[src/rtl/snitch_icache_lookup_arbiter_if.sv]
// Handshake bundle between the L0/prefetch requesters, the shared lookup stage and the
// lookup arbiter; the arbiter takes the slave view, the surrounding fabric the master view.
interface snitch_icache_lookup_arbiter_if #(
   parameter int NR_PORTS = 2,
   parameter int FETCH_AW = 32,
   parameter int ID_WIDTH = 4
);
   localparam int PW = $clog2(NR_PORTS);

   logic [NR_PORTS*FETCH_AW-1:0] req_addr_i;
   logic [NR_PORTS*ID_WIDTH-1:0] req_id_i;
   logic [NR_PORTS-1:0]          req_valid_i;
   logic [NR_PORTS-1:0]          req_ready_o;
   logic [NR_PORTS-1:0]          flush_req_i;
   logic [NR_PORTS-1:0]          flush_ack_o;
   logic [FETCH_AW-1:0]          lookup_addr_o;
   logic [ID_WIDTH+PW-1:0]       lookup_id_o;
   logic                         lookup_valid_o;
   logic                         lookup_ready_i;
   logic                         lookup_flush_valid_o;
   logic                         lookup_flush_ready_i;
   logic [ID_WIDTH+PW-1:0]       rsp_id_i;
   logic                         rsp_valid_i;
   logic                         rsp_ready_i;
   logic [NR_PORTS-1:0]          rsp_port_o;
   logic [ID_WIDTH-1:0]          rsp_id_o;
   logic                         busy_o;

   modport slave (
      input  req_addr_i, req_id_i, req_valid_i, flush_req_i, lookup_ready_i,
             lookup_flush_ready_i, rsp_id_i, rsp_valid_i, rsp_ready_i,
      output req_ready_o, flush_ack_o, lookup_addr_o, lookup_id_o, lookup_valid_o,
             lookup_flush_valid_o, rsp_port_o, rsp_id_o, busy_o
   );

   modport master (
      output req_addr_i, req_id_i, req_valid_i, flush_req_i, lookup_ready_i,
             lookup_flush_ready_i, rsp_id_i, rsp_valid_i, rsp_ready_i,
      input  req_ready_o, flush_ack_o, lookup_addr_o, lookup_id_o, lookup_valid_o,
             lookup_flush_valid_o, rsp_port_o, rsp_id_o, busy_o
   );
endinterface

[src/rtl/snitch_icache_lookup_arbiter.sv]
// Round-robin arbiter sharing one serial icache lookup between NR_PORTS requesters, with a
// locked grant, an in-flight cap and a block/drain/flush/acknowledge flush sequencer.
module snitch_icache_lookup_arbiter #(
   parameter int NR_PORTS        = 2,
   parameter int FETCH_AW        = 32,
   parameter int ID_WIDTH        = 4,
   parameter int MAX_OUTSTANDING = 4
) (
   input logic                           clk_i,
   input logic                           rst_i,
   snitch_icache_lookup_arbiter_if.slave bus
);
   localparam int PW = $clog2(NR_PORTS);
   localparam int CW = $clog2(MAX_OUTSTANDING + 1);

   localparam logic [1:0] ARB   = 2'd0;
   localparam logic [1:0] DRAIN = 2'd1;
   localparam logic [1:0] FLUSH = 2'd2;
   localparam logic [1:0] ACK   = 2'd3;

   logic [1:0]          state, state_nxt;
   logic [PW-1:0]       rr_ptr, lock_idx, cand_idx, winner;
   logic [PW:0]         scan;
   logic                locked, cand_found, flush_start, grant, lookup_hs, rsp_hs;
   logic [CW-1:0]       outstanding, outstanding_nxt;
   logic [NR_PORTS-1:0] flush_mask;
   logic [ID_WIDTH-1:0] sel_id;

   // Scan from the rr pointer downwards in reverse so the first valid port in cyclic order wins.
   always_comb begin
      cand_found = 1'b0;
      cand_idx   = '0;
      scan       = '0;
      for (int i = NR_PORTS - 1; i >= 0; i--) begin
         scan = {1'b0, rr_ptr} + (PW+1)'(i);
         if (scan >= (PW+1)'(NR_PORTS)) scan = scan - (PW+1)'(NR_PORTS);
         if (bus.req_valid_i[scan[PW-1:0]]) begin
            cand_found = 1'b1;
            cand_idx   = scan[PW-1:0];
         end
      end
   end

   // A locked port is served before any pending flush may start.
   always_comb begin
      flush_start = (state == ARB) && !locked && (|bus.flush_req_i);
      winner      = locked ? lock_idx : cand_idx;
      grant       = !rst_i && (state == ARB) &&
                    (locked || (cand_found && !flush_start &&
                                (outstanding < CW'(MAX_OUTSTANDING))));
      lookup_hs   = grant && bus.lookup_ready_i;
      rsp_hs      = bus.rsp_valid_i && bus.rsp_ready_i;
   end

   always_comb begin
      bus.lookup_addr_o = '0;
      sel_id            = '0;
      for (int p = 0; p < NR_PORTS; p++) begin
         if (winner == PW'(p)) begin
            bus.lookup_addr_o = bus.req_addr_i[p*FETCH_AW +: FETCH_AW];
            sel_id            = bus.req_id_i[p*ID_WIDTH +: ID_WIDTH];
         end
      end
   end

   always_comb begin
      bus.req_ready_o = '0;
      bus.rsp_port_o  = '0;
      if (lookup_hs) bus.req_ready_o[winner] = 1'b1;
      if (bus.rsp_valid_i) bus.rsp_port_o[bus.rsp_id_i[ID_WIDTH +: PW]] = 1'b1;
   end

   always_comb begin
      outstanding_nxt = outstanding;
      if (lookup_hs && !rsp_hs)
         outstanding_nxt = outstanding + 1'b1;
      else if (rsp_hs && !lookup_hs && (outstanding != '0))
         outstanding_nxt = outstanding - 1'b1;

      // DRAIN looks at the next count so a final response moves straight on to FLUSH.
      state_nxt = state;
      case (state)
         ARB:     if (flush_start) state_nxt = DRAIN;
         DRAIN:   if (outstanding_nxt == '0) state_nxt = FLUSH;
         FLUSH:   if (bus.lookup_flush_ready_i) state_nxt = ACK;
         default: state_nxt = ARB;
      endcase
   end

   always_ff @(posedge clk_i or posedge rst_i) begin
      if (rst_i) begin
         state       <= ARB;
         rr_ptr      <= '0;
         outstanding <= '0;
         locked      <= 1'b0;
         lock_idx    <= '0;
         flush_mask  <= '0;
      end else begin
         state       <= state_nxt;
         outstanding <= outstanding_nxt;
         locked      <= grant && !bus.lookup_ready_i;
         if (grant) lock_idx <= winner;
         if (lookup_hs) rr_ptr <= (winner == PW'(NR_PORTS - 1)) ? '0 : winner + 1'b1;
         if (flush_start) flush_mask <= bus.flush_req_i;
         else if (state == ACK) flush_mask <= '0;
      end
   end

   assign bus.lookup_valid_o       = grant;
   assign bus.lookup_id_o          = {winner, sel_id};
   assign bus.lookup_flush_valid_o = (state == FLUSH);
   assign bus.flush_ack_o          = (state == ACK) ? flush_mask : '0;
   assign bus.rsp_id_o             = bus.rsp_id_i[ID_WIDTH-1:0];
   assign bus.busy_o               = (state != ARB) || (outstanding != '0);

   a_lock_held: assert property (@(posedge clk_i) disable iff (rst_i)
      locked |-> bus.req_valid_i[lock_idx]);
   a_no_underflow: assert property (@(posedge clk_i) disable iff (rst_i)
      !(rsp_hs && !lookup_hs && (outstanding == '0)));
endmodule

[src/flat_wrapper.sv]
// flat-port wrapper written by rule: the top's interface ports become plain ports
module snitch_icache_lookup_arbiter_flat 
#(
   parameter int NR_PORTS        = 2,
   parameter int FETCH_AW        = 32,
   parameter int ID_WIDTH        = 4,
   parameter int MAX_OUTSTANDING = 4
)
  (clk_i, rst_i, bus_req_addr_i, bus_req_id_i, bus_req_valid_i, bus_flush_req_i, bus_lookup_ready_i, bus_lookup_flush_ready_i, bus_rsp_id_i, bus_rsp_valid_i, bus_rsp_ready_i, bus_req_ready_o, bus_flush_ack_o, bus_lookup_addr_o, bus_lookup_id_o, bus_lookup_valid_o, bus_lookup_flush_valid_o, bus_rsp_port_o, bus_rsp_id_o, bus_busy_o);
  snitch_icache_lookup_arbiter_if #(.NR_PORTS(NR_PORTS), .FETCH_AW(FETCH_AW), .ID_WIDTH(ID_WIDTH)) bus_i ();
  input logic clk_i;
  input logic rst_i;
  input wire logic [$bits(bus_i.req_addr_i)-1:0] bus_req_addr_i;
  input wire logic [$bits(bus_i.req_id_i)-1:0] bus_req_id_i;
  input wire logic [$bits(bus_i.req_valid_i)-1:0] bus_req_valid_i;
  input wire logic [$bits(bus_i.flush_req_i)-1:0] bus_flush_req_i;
  input wire logic [$bits(bus_i.lookup_ready_i)-1:0] bus_lookup_ready_i;
  input wire logic [$bits(bus_i.lookup_flush_ready_i)-1:0] bus_lookup_flush_ready_i;
  input wire logic [$bits(bus_i.rsp_id_i)-1:0] bus_rsp_id_i;
  input wire logic [$bits(bus_i.rsp_valid_i)-1:0] bus_rsp_valid_i;
  input wire logic [$bits(bus_i.rsp_ready_i)-1:0] bus_rsp_ready_i;
  output wire logic [$bits(bus_i.req_ready_o)-1:0] bus_req_ready_o;
  output wire logic [$bits(bus_i.flush_ack_o)-1:0] bus_flush_ack_o;
  output wire logic [$bits(bus_i.lookup_addr_o)-1:0] bus_lookup_addr_o;
  output wire logic [$bits(bus_i.lookup_id_o)-1:0] bus_lookup_id_o;
  output wire logic [$bits(bus_i.lookup_valid_o)-1:0] bus_lookup_valid_o;
  output wire logic [$bits(bus_i.lookup_flush_valid_o)-1:0] bus_lookup_flush_valid_o;
  output wire logic [$bits(bus_i.rsp_port_o)-1:0] bus_rsp_port_o;
  output wire logic [$bits(bus_i.rsp_id_o)-1:0] bus_rsp_id_o;
  output wire logic [$bits(bus_i.busy_o)-1:0] bus_busy_o;
  assign bus_i.req_addr_i = bus_req_addr_i;
  assign bus_i.req_id_i = bus_req_id_i;
  assign bus_i.req_valid_i = bus_req_valid_i;
  assign bus_i.flush_req_i = bus_flush_req_i;
  assign bus_i.lookup_ready_i = bus_lookup_ready_i;
  assign bus_i.lookup_flush_ready_i = bus_lookup_flush_ready_i;
  assign bus_i.rsp_id_i = bus_rsp_id_i;
  assign bus_i.rsp_valid_i = bus_rsp_valid_i;
  assign bus_i.rsp_ready_i = bus_rsp_ready_i;
  assign bus_req_ready_o = bus_i.req_ready_o;
  assign bus_flush_ack_o = bus_i.flush_ack_o;
  assign bus_lookup_addr_o = bus_i.lookup_addr_o;
  assign bus_lookup_id_o = bus_i.lookup_id_o;
  assign bus_lookup_valid_o = bus_i.lookup_valid_o;
  assign bus_lookup_flush_valid_o = bus_i.lookup_flush_valid_o;
  assign bus_rsp_port_o = bus_i.rsp_port_o;
  assign bus_rsp_id_o = bus_i.rsp_id_o;
  assign bus_busy_o = bus_i.busy_o;
  snitch_icache_lookup_arbiter #(.NR_PORTS(NR_PORTS), .FETCH_AW(FETCH_AW), .ID_WIDTH(ID_WIDTH), .MAX_OUTSTANDING(MAX_OUTSTANDING)) u_core (.clk_i(clk_i), .rst_i(rst_i), .bus(bus_i));
endmodule
[config.mk]
export PLATFORM = ihp-sg13g2
export DESIGN_NAME = snitch_icache_lookup_arbiter_flat
export DESIGN_NICKNAME = d
export VERILOG_FILES = /design/src/rtl/snitch_icache_lookup_arbiter_if.sv /design/src/rtl/snitch_icache_lookup_arbiter.sv /design/src/flat_wrapper.sv
export SDC_FILE = /design/constraint.sdc
export NUM_CORES = 1
export LEC_CHECK = 0
export ABC_AREA = 1
export BUFFER_PORTS_ARGS = -buffer_cell sg13g2_buf_2
export CORE_MARGIN = 24
export CORE_UTILIZATION = 37
export DETAILED_ROUTE_END_ITERATION = 16
export PLACE_DENSITY = 0.83
export SETUP_SLACK_MARGIN = 0.2
export SLEW_MARGIN = 20
export SYNTH_ARGS = -nofsm -noshare
export SYNTH_HDL_FRONTEND = slang
export SYNTH_SLANG_ARGS = --single-unit
[constraint.sdc]
create_clock -name clk_i -period 1.65 [get_ports clk_i]
set_clock_uncertainty 0.05 [all_clocks]
set_input_delay 0.33 -clock clk_i [delete_from_list [all_inputs] [get_ports clk_i]]
set_output_delay 0.33 -clock clk_i [all_outputs]
set_load 0.005 [all_outputs]
==> metrics.txt, run 1 <==
status finished clean; cell with the most instances after synthesis sg13g2_mux2_1; Clk pin slew, worst setup/hold paths 0.04 ns; worst hold path type flip-flop to flip-flop; post-route setup TNS 0 ns; gate count after technology mapping 136; final core occ 0.679; Max-Slew Margin vs Limit 0.915; master of the slowest instance on the critical path sg13g2_mux2_1; number of antenna violations at the first check in global routing 0; relative contribution of the clock network to total power 0.093; sequential cell fraction of total power 0.380; endpoint required time on the critical path 1.27 ns; wire per inst 29.2 µm; timing-limited maximum frequency 705 MHz; Remaining DRCs 0; highest ir drop seen on vdd 3.66 mV; maxcap violations 0; vertical die dimension 120 µm; synth top area cells sg13g2_mux2_1 34%, sg13g2_dfrbpq_1 26%, sg13g2_nand2_1 6.9%; Slew Limit Fails 0; RSZ-0062 raised after global routing true; fraction of post-synthesis cell area in the top cell type by area 0.345; number of hold buffers added after cts 0; Layout area overhead 74.3%; clock latency on the worst-skew pair 0.17 ns; R2R depth 15; number of instances on the worst hold path 2; number of levels the H-tree was split into 1; DIE WIDTH 120 µm; I/O pins 137; post-synth top area cell sg13g2_mux2_1; total clock sinks 10; Yosys warnings 1; Largest delay share family, worst path buffers and inverters; largest buffer count on any clock path 2; Routability Congestion 0.701; count of nets after finishing 366; Crit Path Class input port to primary output; net load switching power 0.000383 W; GR Util All Layers 0.0713; Worst Setup End Kind primary output; number of register bits inferred by synthesis 10; initial core utilization 0.389; Net Sw Frac 0.296; portion of the post-synthesis area used by sequential elements 0.259; Final Hold Fails 0; total number of vias 1,341; Pint 0.000910 W; shortest clock period the worst path allows after layout 1.42 ns; Post-Place Worst Slack 0.118 ns; iteration count of the initial detailed-routing pass 4; final cycle utilization of the critical path 0.860; area of the placeable core 4870 µm²; Tapcell Cnt 0; wire length of the first global-routing pass 10,800 µm; antenna cell count 0; Slew @ Worst Pin 0.213 ns; leakage power of the design 127 nW; highest net fanout along the worst path 8; Worst EP arrival 1.04 ns; Site Rows 18; TritonCTS clock tree done; layout cell share with drive strength beyond 1 0.610; critical path's largest stage delay 0.16 ns; Post-DRT Antenna Nets 0; synthesized area per cell 13.9 µm²; synth unique cells 20; CTS Buf Count 3; most used flip-flop cell after synthesis sg13g2_dfrbpq_1; maximum number of pins on one net before global-route repair 9; count of cell instances traversed by the critical path 8; Synth Cell Area 1890 µm²; Comb pwr share 0.527; pins over their fanout limit 0; minimum hold slack 0.242 ns; via density per instance 4.84; critical path cell sequence buf_8 > nand2_2 > nand3_1 > o21ai_1 > buf_2 > buf_8 > mux2_1 > buf_2; Total Die Area 14,300 µm²; global route overflow 0; startpoint types input port; most used standard cells in the synthesized netlist 36 x sg13g2_mux2_1, 18 x sg13g2_nand2_1, 11 x sg13g2_inv_1; CTS Root Buffer Type sg13g2_buf_4; Setup Viol. Count Final 0; vias in the first global route 1,297; worst setup slack after layout 0.231 ns; final WL 8090 µm; input/output buffers 128; total half-perimeter wirelength after legalization and detailed placement 7180 µm; power density of the placed cells 392 nW/µm²; post-synth net total 223; number of buffers and inverters on the critical path 4; number of violations reported at the end of detailed-routing iteration 0 55
## registers in the layout, summed over array words and instances (netlist names)
signal,flops
u_core.outstanding,3
u_core.flush_mask,2
u_core.state,2
u_core.lock_idx,1
u_core.locked,1
u_core.rr_ptr,1
## cell usage in the layout, fill, tap and decap left out, types with 4 or more instances in the layout
cell type	n
sg13g2_buf_1	11
sg13g2_buf_8	6
sg13g2_dfrbpq_1	7
sg13g2_nor2b_2	4
sg13g2_mux2_1	36
sg13g2_nor2b_1	4
sg13g2_a21oi_1	4
sg13g2_buf_2	132
sg13g2_nand3_1	9
sg13g2_nor2_1	5
sg13g2_inv_1	8
sg13g2_inv_2	7
sg13g2_nand2_2	5
sg13g2_nand2_1	16
sg13g2_nor2_2	5
sg13g2_o21ai_1	4
## repair_timing
action                     4_1_cts  5_1_grt
setup endpoints to repair       33       40
hold endpoints to repair         0        0
pin swaps                        1        8
setup buffers                    5        8
gates resized for setup          4       21
## cell families after synthesis
logic type	share of synthesized area
and+or+nand+nor	0.244
muxes	0.345
buffers and inverters	0.106
DFF	0.259
AOI/OAI and AO/OA	0.0460
## power by group through the flow
stage	sequential [W]	clock (W)	combinational (W)
2_1_floorplan	0.000484	0	0.000371
3_3_place_gp	0.000490	0	0.000609
3_5_place_dp	0.000493	0	0.000617
4_1_cts	0.000488	0.000121	0.000637
5_1_grt	0.000499	0.000130	0.000746
6_report	0.000492	0.000120	0.000681
## through the flow
| stage | cell area (µm²) | std cells | power (W) |
|---|---|---|---|
| 6_report | 3300 | 277 | 0.00129 |
| 5_1_grt | 3300 | 277 | 0.00138 |
| 4_1_cts | 3140 | 269 | 0.00125 |
| 3_5_place_dp | 3040 | 261 | 0.00111 |
| 3_3_place_gp | 3040 | 261 | 0.00110 |
| 2_1_floorplan | 1900 | 136 | 0.000856 |
## area by class of cell
| class | count | area [µm²] |
|---|---|---|
| Clock buffer | 3 | 43.5 |
| Fill cell | 243 | 1560 |
| Multi-Input combinational cell | 98 | 1220 |
| Sequential cell | 10 | 495 |
| Inverter | 17 | 123 |
| Timing Repair Buffer | 149 | 1420 |
## worst paths after layout
kind	from	to	slack, ns
setup / recovery	bus_req_valid_i[0]	bus_lookup_addr_o[14]	0.23
hold / removal	u_core.flush_mask[1]	u_core.flush_mask[1]	0.24
setup reg to reg	u_core.outstanding[2]	u_core.state[1]	0.29
hold reg to reg	u_core.flush_mask[1]	u_core.flush_mask[1]	0.24
max in group asynchronous	rst_i	u_core.flush_mask[1]	0.92
min in group asynchronous	rst_i	u_core.state[1]	0.34
## per-layer routing
metal	vias to the layer above	wire length, µm	global-route usage
Metal1	733	-	-
Metal2	590	3760	0.160
Metal3	18	4230	0.128
Metal4	0	95	0.000333
Metal5	-	0	0
## worst min-delay path, delay by kind of cell, from the launching register on
| family | cells | cell delay (ns) |
|---|---|---|
| and+or+nand+nor | 1 | 0.04 |
| AOI/OAI and AO/OA | 1 | 0.04 |
| DFF | 1 | 0.18 |
Power figures use the tool's default switching activity.
==> inputs of run 2 (changes only) <==
--- a/config.mk
+++ b/config.mk
@@ -10,6 +10,7 @@
 export CORE_MARGIN = 24
 export CORE_UTILIZATION = 37
 export DETAILED_ROUTE_END_ITERATION = 16
+export GPL_TIMING_DRIVEN = 0
 export PLACE_DENSITY = 0.83
 export SETUP_SLACK_MARGIN = 0.2
 export SLEW_MARGIN = 20
==> run 2 against run 1 <==
Register-to-register slack got worse by 0.03 ns. Fmax decreased by 5.5%. Hold slack got worse by 0.0017 ns. Largest cell class unchanged. Highest routed layer unchanged.
==> metrics.txt, run 2 (synthesized netlist as in run 1, its figures left out) <==
number of instances in the placed design 273 (+4.6%); total clock sinks 10 (unchanged); most frequent cells in the layout 131 x sg13g2_buf_2, 36 x sg13g2_mux2_1, 17 x sg13g2_nand2_1, 17 x sg13g2_buf_1; largest buffer count on any clock path 2 (unchanged); endpoint of the worst-slack reg-to-reg timing path u_core.state[1]; input/output buffers 132 (+3.1%); number of antenna violations at the first check in global routing 0 (unchanged); pins over their fanout limit 0 (unchanged); total half-perimeter wirelength after legalization and detailed placement 7550 µm (+5.1%); Pint 0.000995 W (+9.3%); Comb pwr share 0.571 (+0.044); leakage power of the design 120 nW (-5.8%); TritonCTS clock tree done; highest ir drop seen on vdd 4.56 mV (+25%); RSZ-0062 raised after global routing true; startpoint types input port; highest net fanout along the worst path 6 (-2); Final Hold Fails 0 (unchanged); net load switching power 0.000410 W (+7.2%); area of the placeable core 4870 µm² (unchanged); relative contribution of the clock network to total power 0.081 (-0.012); endpoint required time on the critical path 1.27 ns (about the same); DIE WIDTH 120 µm (unchanged); Layout area overhead 93.0%; antenna cell count 0 (unchanged); timing-limited maximum frequency 666 MHz (-5.5%); first element of the critical path bus_req_valid_i[0]; GR Util All Layers 0.0826 (+0.0113); CTS Buf Count 3 (unchanged); R2R depth 15 (unchanged); worst setup slack after layout 0.149 ns (-0.0821 ns); Crit Path Class input port to primary output; CTS Root Buffer Type sg13g2_buf_4; status finished clean; Net Sw Frac 0.292 (-0.00416); total number of vias 1,552 (+16%); final WL 9800 µm (+21%); post-route setup TNS 0 ns (unchanged); Slew @ Worst Pin 0.155 ns (-0.0575 ns); reg-to-reg startpoint u_core.outstanding[2]; Routability Congestion 0.715 (+2.0%); largest registers ranked by flip-flop count u_core.outstanding: 3 flops, u_core.flush_mask: 2 flops, u_core.state: 2 flops; register-to-register path setup slack 0.26 ns (-0.03 ns); sequential cell fraction of total power 0.348 (-0.032); number of violations reported at the end of detailed-routing iteration 0 104 (+89%); instance area at placement 3130 µm² (+3.0%); Post-DRT Antenna Nets 0 (unchanged); maxcap violations 0 (unchanged); clock latency on the worst-skew pair 0.16 ns (about the same); Total Die Area 14,300 µm² (unchanged); layout cell share with drive strength beyond 1 0.596 (-0.0142); wire length of the first global-routing pass 12,200 µm (+13%); final total power 0.00141 W (+8.7%); power density of the placed cells 385 nW/µm² (-1.8%); Worst Setup End Kind primary output; max reg flops 3 (unchanged); Max-Slew Margin vs Limit 0.938 (+0.0229); Site Rows 18 (unchanged); Post-Place Worst Slack -0.0836 ns (-0.202 ns); global route overflow 0 (unchanged); Setup Viol. Count Final 0 (unchanged); vertical die dimension 120 µm (unchanged); wire per inst 33.6 µm (+15%); Clk pin slew, worst setup/hold paths 0.04 ns (about the same); number of levels the H-tree was split into 1 (unchanged); Worst EP arrival 1.12 ns (+0.08 ns); worst hold path type input port to flip-flop; shortest clock period the worst path allows after layout 1.50 ns (+0.0821 ns); initial core utilization 0.389 (unchanged); final cycle utilization of the critical path 0.910 (+0.0497); commonest non-fill, non-tap cell in the layout sg13g2_buf_2; number of non-filler instances in the completed layout 292 (+5.4%); iteration count of the initial detailed-routing pass 4 (unchanged); Slew Limit Fails 0 (unchanged); count of nets after finishing 381 (+4.1%); capturing element of the worst setup path bus_lookup_addr_o[9]; maximum number of pins on one net before global-route repair 9 (unchanged); via density per instance 5.32 (+9.8%); post-route standard cell area excluding fillers 3660 µm² (+11%); vias in the first global route 1,371 (+5.7%); I/O pins 137 (unchanged); Remaining DRCs 0 (unchanged); register ranked first by flip-flop count u_core.outstanding; Tapcell Cnt 0 (unchanged)
[run 2: repair_timing]
| item | CTS | global route |
|---|---|---|
| gates resized for setup | 35 | 9 |
| hold buffers | 0 | 0 |
| pin swaps | 2 | 4 |
| endpoints found under the setup margin | 34 | 41 |
| setup buffers | 9 | 7 |
[run 2: layout make-up]
type | count | area [µm²]
sequential | 10 | 492
fill | 201 | 1210
timing repair buffer | 153 | 1620
buffer | 11 | 160
clock buffer | 3 | 43.5
multi-input combinational | 98 | 1210
inverter | 17 | 127
[run 2: worst min-delay path by stage]
stage / start / endpoint / depth (start not counted)
2_1_floorplan: u_core.flush_mask[0] / u_core.flush_mask[0] / 2
3_3_place_gp: u_core.flush_mask[1] / u_core.flush_mask[1] / 2
3_5_place_dp: u_core.flush_mask[1] / u_core.flush_mask[1] / 2
5_1_grt: bus_lookup_ready_i / u_core.locked / 2
6_report: bus_lookup_ready_i / u_core.locked / 2
4_1_cts: bus_lookup_ready_i / u_core.locked / 2
[run 2: critical path, cell delays in order]
cell and delay, ns:
sg13g2_buf_16 0.06, sg13g2_nand2_2 0.03, sg13g2_nand3_1 0.07, sg13g2_o21ai_1 0.07, sg13g2_buf_4 0.15, sg13g2_buf_8 0.09
sg13g2_buf_16 0.07, sg13g2_mux2_1 0.17, sg13g2_buf_2 0.09
[run 2: through the flow]
stage / util / hold slack (ns)
after global placement: 0.636 / 0.232
after CTS: 0.731 / 0.239
final: 0.751 / 0.240
after floorplan: - / 0.220
after global routing: 0.751 / 0.241
after detailed placement: 0.643 / 0.235
[run 2: metal layers]
layer,vias up,part of all wire,GRT usage,wire [µm]
Metal3,62,0.47,0.136,4640
Metal2,728,0.49,0.201,4850
Metal5,-,0,0,0
Metal1,762,-,-,-
Metal4,0,0.032,0.00167,313
[run 2: power groups by stage]
stage          combinational, W  clock, W  sequential (W)
2_1_floorplan          0.000371         0        0.000484
3_3_place_gp           0.000604         0        0.000491
3_5_place_dp           0.000622         0        0.000492
4_1_cts                0.000761  0.000117        0.000489
5_1_grt                0.000864  0.000125        0.000497
6_report               0.000802  0.000114        0.000490
==> inputs of run 3 (changes only) <==
--- a/config.mk
+++ b/config.mk
@@ -7,6 +7,8 @@
 export LEC_CHECK = 0
 export ABC_AREA = 1
 export BUFFER_PORTS_ARGS = -buffer_cell sg13g2_buf_2
+export CAP_MARGIN = 5
+export CORE_ASPECT_RATIO = 0.9
 export CORE_MARGIN = 24
 export CORE_UTILIZATION = 37
 export DETAILED_ROUTE_END_ITERATION = 16
==> run 3 against run 2 <==
Worst setup slack better by 0.023 ns. Utilization up 0.63 points. Die area about the same. Hold slack worse by 0.0058 ns. Register-to-register slack better by 0.07 ns. Via count down 2.7%. Fmax up 1.6%. Critical path type is now flip-flop to primary output. Critical endpoint is now bus_lookup_addr_o[21].
==> metrics.txt, run 3 (synthesized netlist as in run 1, its figures left out) <==
global route overflow 0 (unchanged); CTS Buf Count 3 (unchanged); CTS Root Buffer Type sg13g2_buf_4; R2R depth 14 (-1); GR Util All Layers 0.0850 (+0.00235); layout filler cell count 181 (-10%); via density per instance 5.17 (-2.7%); number of hold buffers added after cts 0 (unchanged); RSZ-0062 raised after global routing true; DIE WIDTH 123 µm (+3.2%); Slew @ Worst Pin 0.138 ns (-0.0174 ns); antenna cell count 0 (unchanged); Largest delay share family, worst path buffers and inverters; Setup Viol. Count Final 0 (unchanged); TritonCTS clock tree done; area of the placeable core 4840 µm² (-0.48%); register ranked first by flip-flop count u_core.outstanding; count of nets after finishing 381 (unchanged); worst hold path endpoint u_core.locked; number of buffers and inverters on the critical path 5 (unchanged); critical path's largest stage delay 0.19 ns (+0.02 ns); max reg flops 3 (unchanged); worst hold path type input port to flip-flop; status finished clean; number of instances in the placed design 273 (unchanged); shortest clock period the worst path allows after layout 1.48 ns (-0.0233 ns); minimum hold slack 0.234 ns (-0.00578 ns); total clock sinks 10 (unchanged); largest registers ranked by flip-flop count u_core.outstanding: 3 flops, u_core.flush_mask: 2 flops, u_core.state: 2 flops; reg-to-reg startpoint u_core.state[0]; Worst Setup End Kind primary output; Layout area overhead 93.7%; total number of vias 1,510 (-2.7%); Worst EP arrival 1.10 ns (-0.02 ns); pins over their fanout limit 0 (unchanged); endpoint required time on the critical path 1.27 ns (about the same); Post-DRT Antenna Nets 0 (unchanged); largest buffer count on any clock path 2 (unchanged); initial core utilization 0.391 (+0.00190); startpoint types flip-flop; clock latency on the worst-skew pair 0.17 ns (about the same); highest net fanout along the worst path 4 (-2); input/output buffers 132 (unchanged); highest ir drop seen on vdd 4.90 mV (+7.5%); Site Rows 17 (-1); number of antenna violations at the first check in global routing 0 (unchanged); final WL 9760 µm (-0.38%); Tapcell Cnt 0 (unchanged); register-to-register path setup slack 0.33 ns (+0.07 ns); Slew Limit Fails 0 (unchanged); number of violations reported at the end of detailed-routing iteration 0 65 (-38%); maximum number of pins on one net before global-route repair 9 (unchanged); number of instances on the worst hold path 2 (unchanged); final cycle utilization of the critical path 0.896 (-0.0141); critical path cell sequence inv_2 > nand2_2 > nand3_1 > o21ai_1 > buf_4 > buf_8 > buf_8 > mux2_1 > buf_2; Routability Congestion 0.692 (-3.3%); Total Die Area 14,300 µm² (about the same); most frequent cells in the layout 131 x sg13g2_buf_2, 36 x sg13g2_mux2_1, 17 x sg13g2_nand2_1; I/O pins 137 (unchanged); iteration count of the initial detailed-routing pass 4 (unchanged); Clk pin slew, worst setup/hold paths 0.04 ns (about the same); wire length of the first global-routing pass 12,900 µm (+5.5%); most numerous cell on the critical path sg13g2_buf_8; master of the slowest instance on the critical path sg13g2_dfrbpq_1; startpoint of the lowest-slack hold path bus_lookup_ready_i; power density of the placed cells 387 nW/µm² (+0.66%); number of non-filler instances in the completed layout 292 (unchanged); timing-limited maximum frequency 677 MHz (+1.6%); wire per inst 33.4 µm (-0.38%); Remaining DRCs 0 (unchanged); Final Hold Fails 0 (unchanged); vias in the first global route 1,443 (+5.3%); Crit Path Class flip-flop to primary output; leakage power of the design 119 nW (-0.25%); vertical die dimension 116 µm (-3.1%); Max-Slew Margin vs Limit 0.945 (+0.00696); commonest non-fill, non-tap cell in the layout sg13g2_buf_2; maxcap violations 0 (unchanged); layout cell share with drive strength beyond 1 0.599 (+0.00342); total half-perimeter wirelength after legalization and detailed placement 7770 µm (+2.9%); number of levels the H-tree was split into 1 (unchanged); endpoint of the worst-slack reg-to-reg timing path u_core.state[1]
==> run 3: cell count changes in the layout (fill, tap and decap cells not counted) <==
cell / change
sg13g2_buf_1: -1
sg13g2_buf_8: +1
sg13g2_inv_2: +1
sg13g2_inv_4: -1
==> run 3: routing by layer <==
| metal | vias to the layer above | GRT usage | wire length, µm |
|---|---|---|---|
| Metal1 | 761 | - | - |
| Metal2 | 714 | 0.194 | 4780 |
| Metal3 | 33 | 0.150 | 4840 |
| Metal4 | 2 | 0 | 92 |
| Metal5 | - | 0 | 49 |
==> run 3: report_power, final <==
| group | total, W | switching (W) | internal, W |
|---|---|---|---|
| sequential | 0.000491 | 0.0000376 | 0.000454 |
| clock | 0.000119 | 0.0000524 | 0.0000667 |
| combinational | 0.000809 | 0.000325 | 0.000485 |
==> run 3: metrics by stage <==
stage	util	area (µm²)	setup WS (ns)	TNS [ns]	power, W
final	0.758	3670	0.172	0	0.00142
after global routing	0.758	3670	0.132	0	0.00150
after CTS	0.726	3510	0.191	0	0.00136
after detailed placement	0.646	3130	-0.0729	-0.422	0.00112
after global placement	0.639	3090	0.0805	0	0.00109
after floorplan	-	1900	0.290	0	0.000856
==> run 3: worst max-delay path by stage <==
stage	slack, ns	depth (start not counted)	start	end
floorplan	0.29	13	rst_i	u_core.state[1]
global placement	0.08	8	bus_req_valid_i[0]	bus_lookup_addr_o[10]
detailed placement	-0.07	15	rst_i	u_core.state[1]
CTS	0.19	8	u_core.locked	bus_lookup_addr_o[4]
global route	0.13	9	u_core.rr_ptr	bus_lookup_addr_o[3]
finish	0.17	9	u_core.rr_ptr	bus_lookup_addr_o[21]
==> run 3: cell type report <==
cell class              instances  area [µm²]  area share
plain buffers                  11         160      0.0435
clock buffers                   3        43.5      0.0119
inverters                      17         123      0.0336
multi-input cells              98        1210       0.331
flip-flops and latches         10         492       0.134
repair buffers                153        1640       0.446
==> run 3: repair_timing <==
| item | in CTS | in global routing |
|---|---|---|
| gates resized for setup | 33 | 12 |
| setup endpoints to repair | 33 | 39 |
| setup buffers | 7 | 9 |
| pin swaps | 1 | 3 |
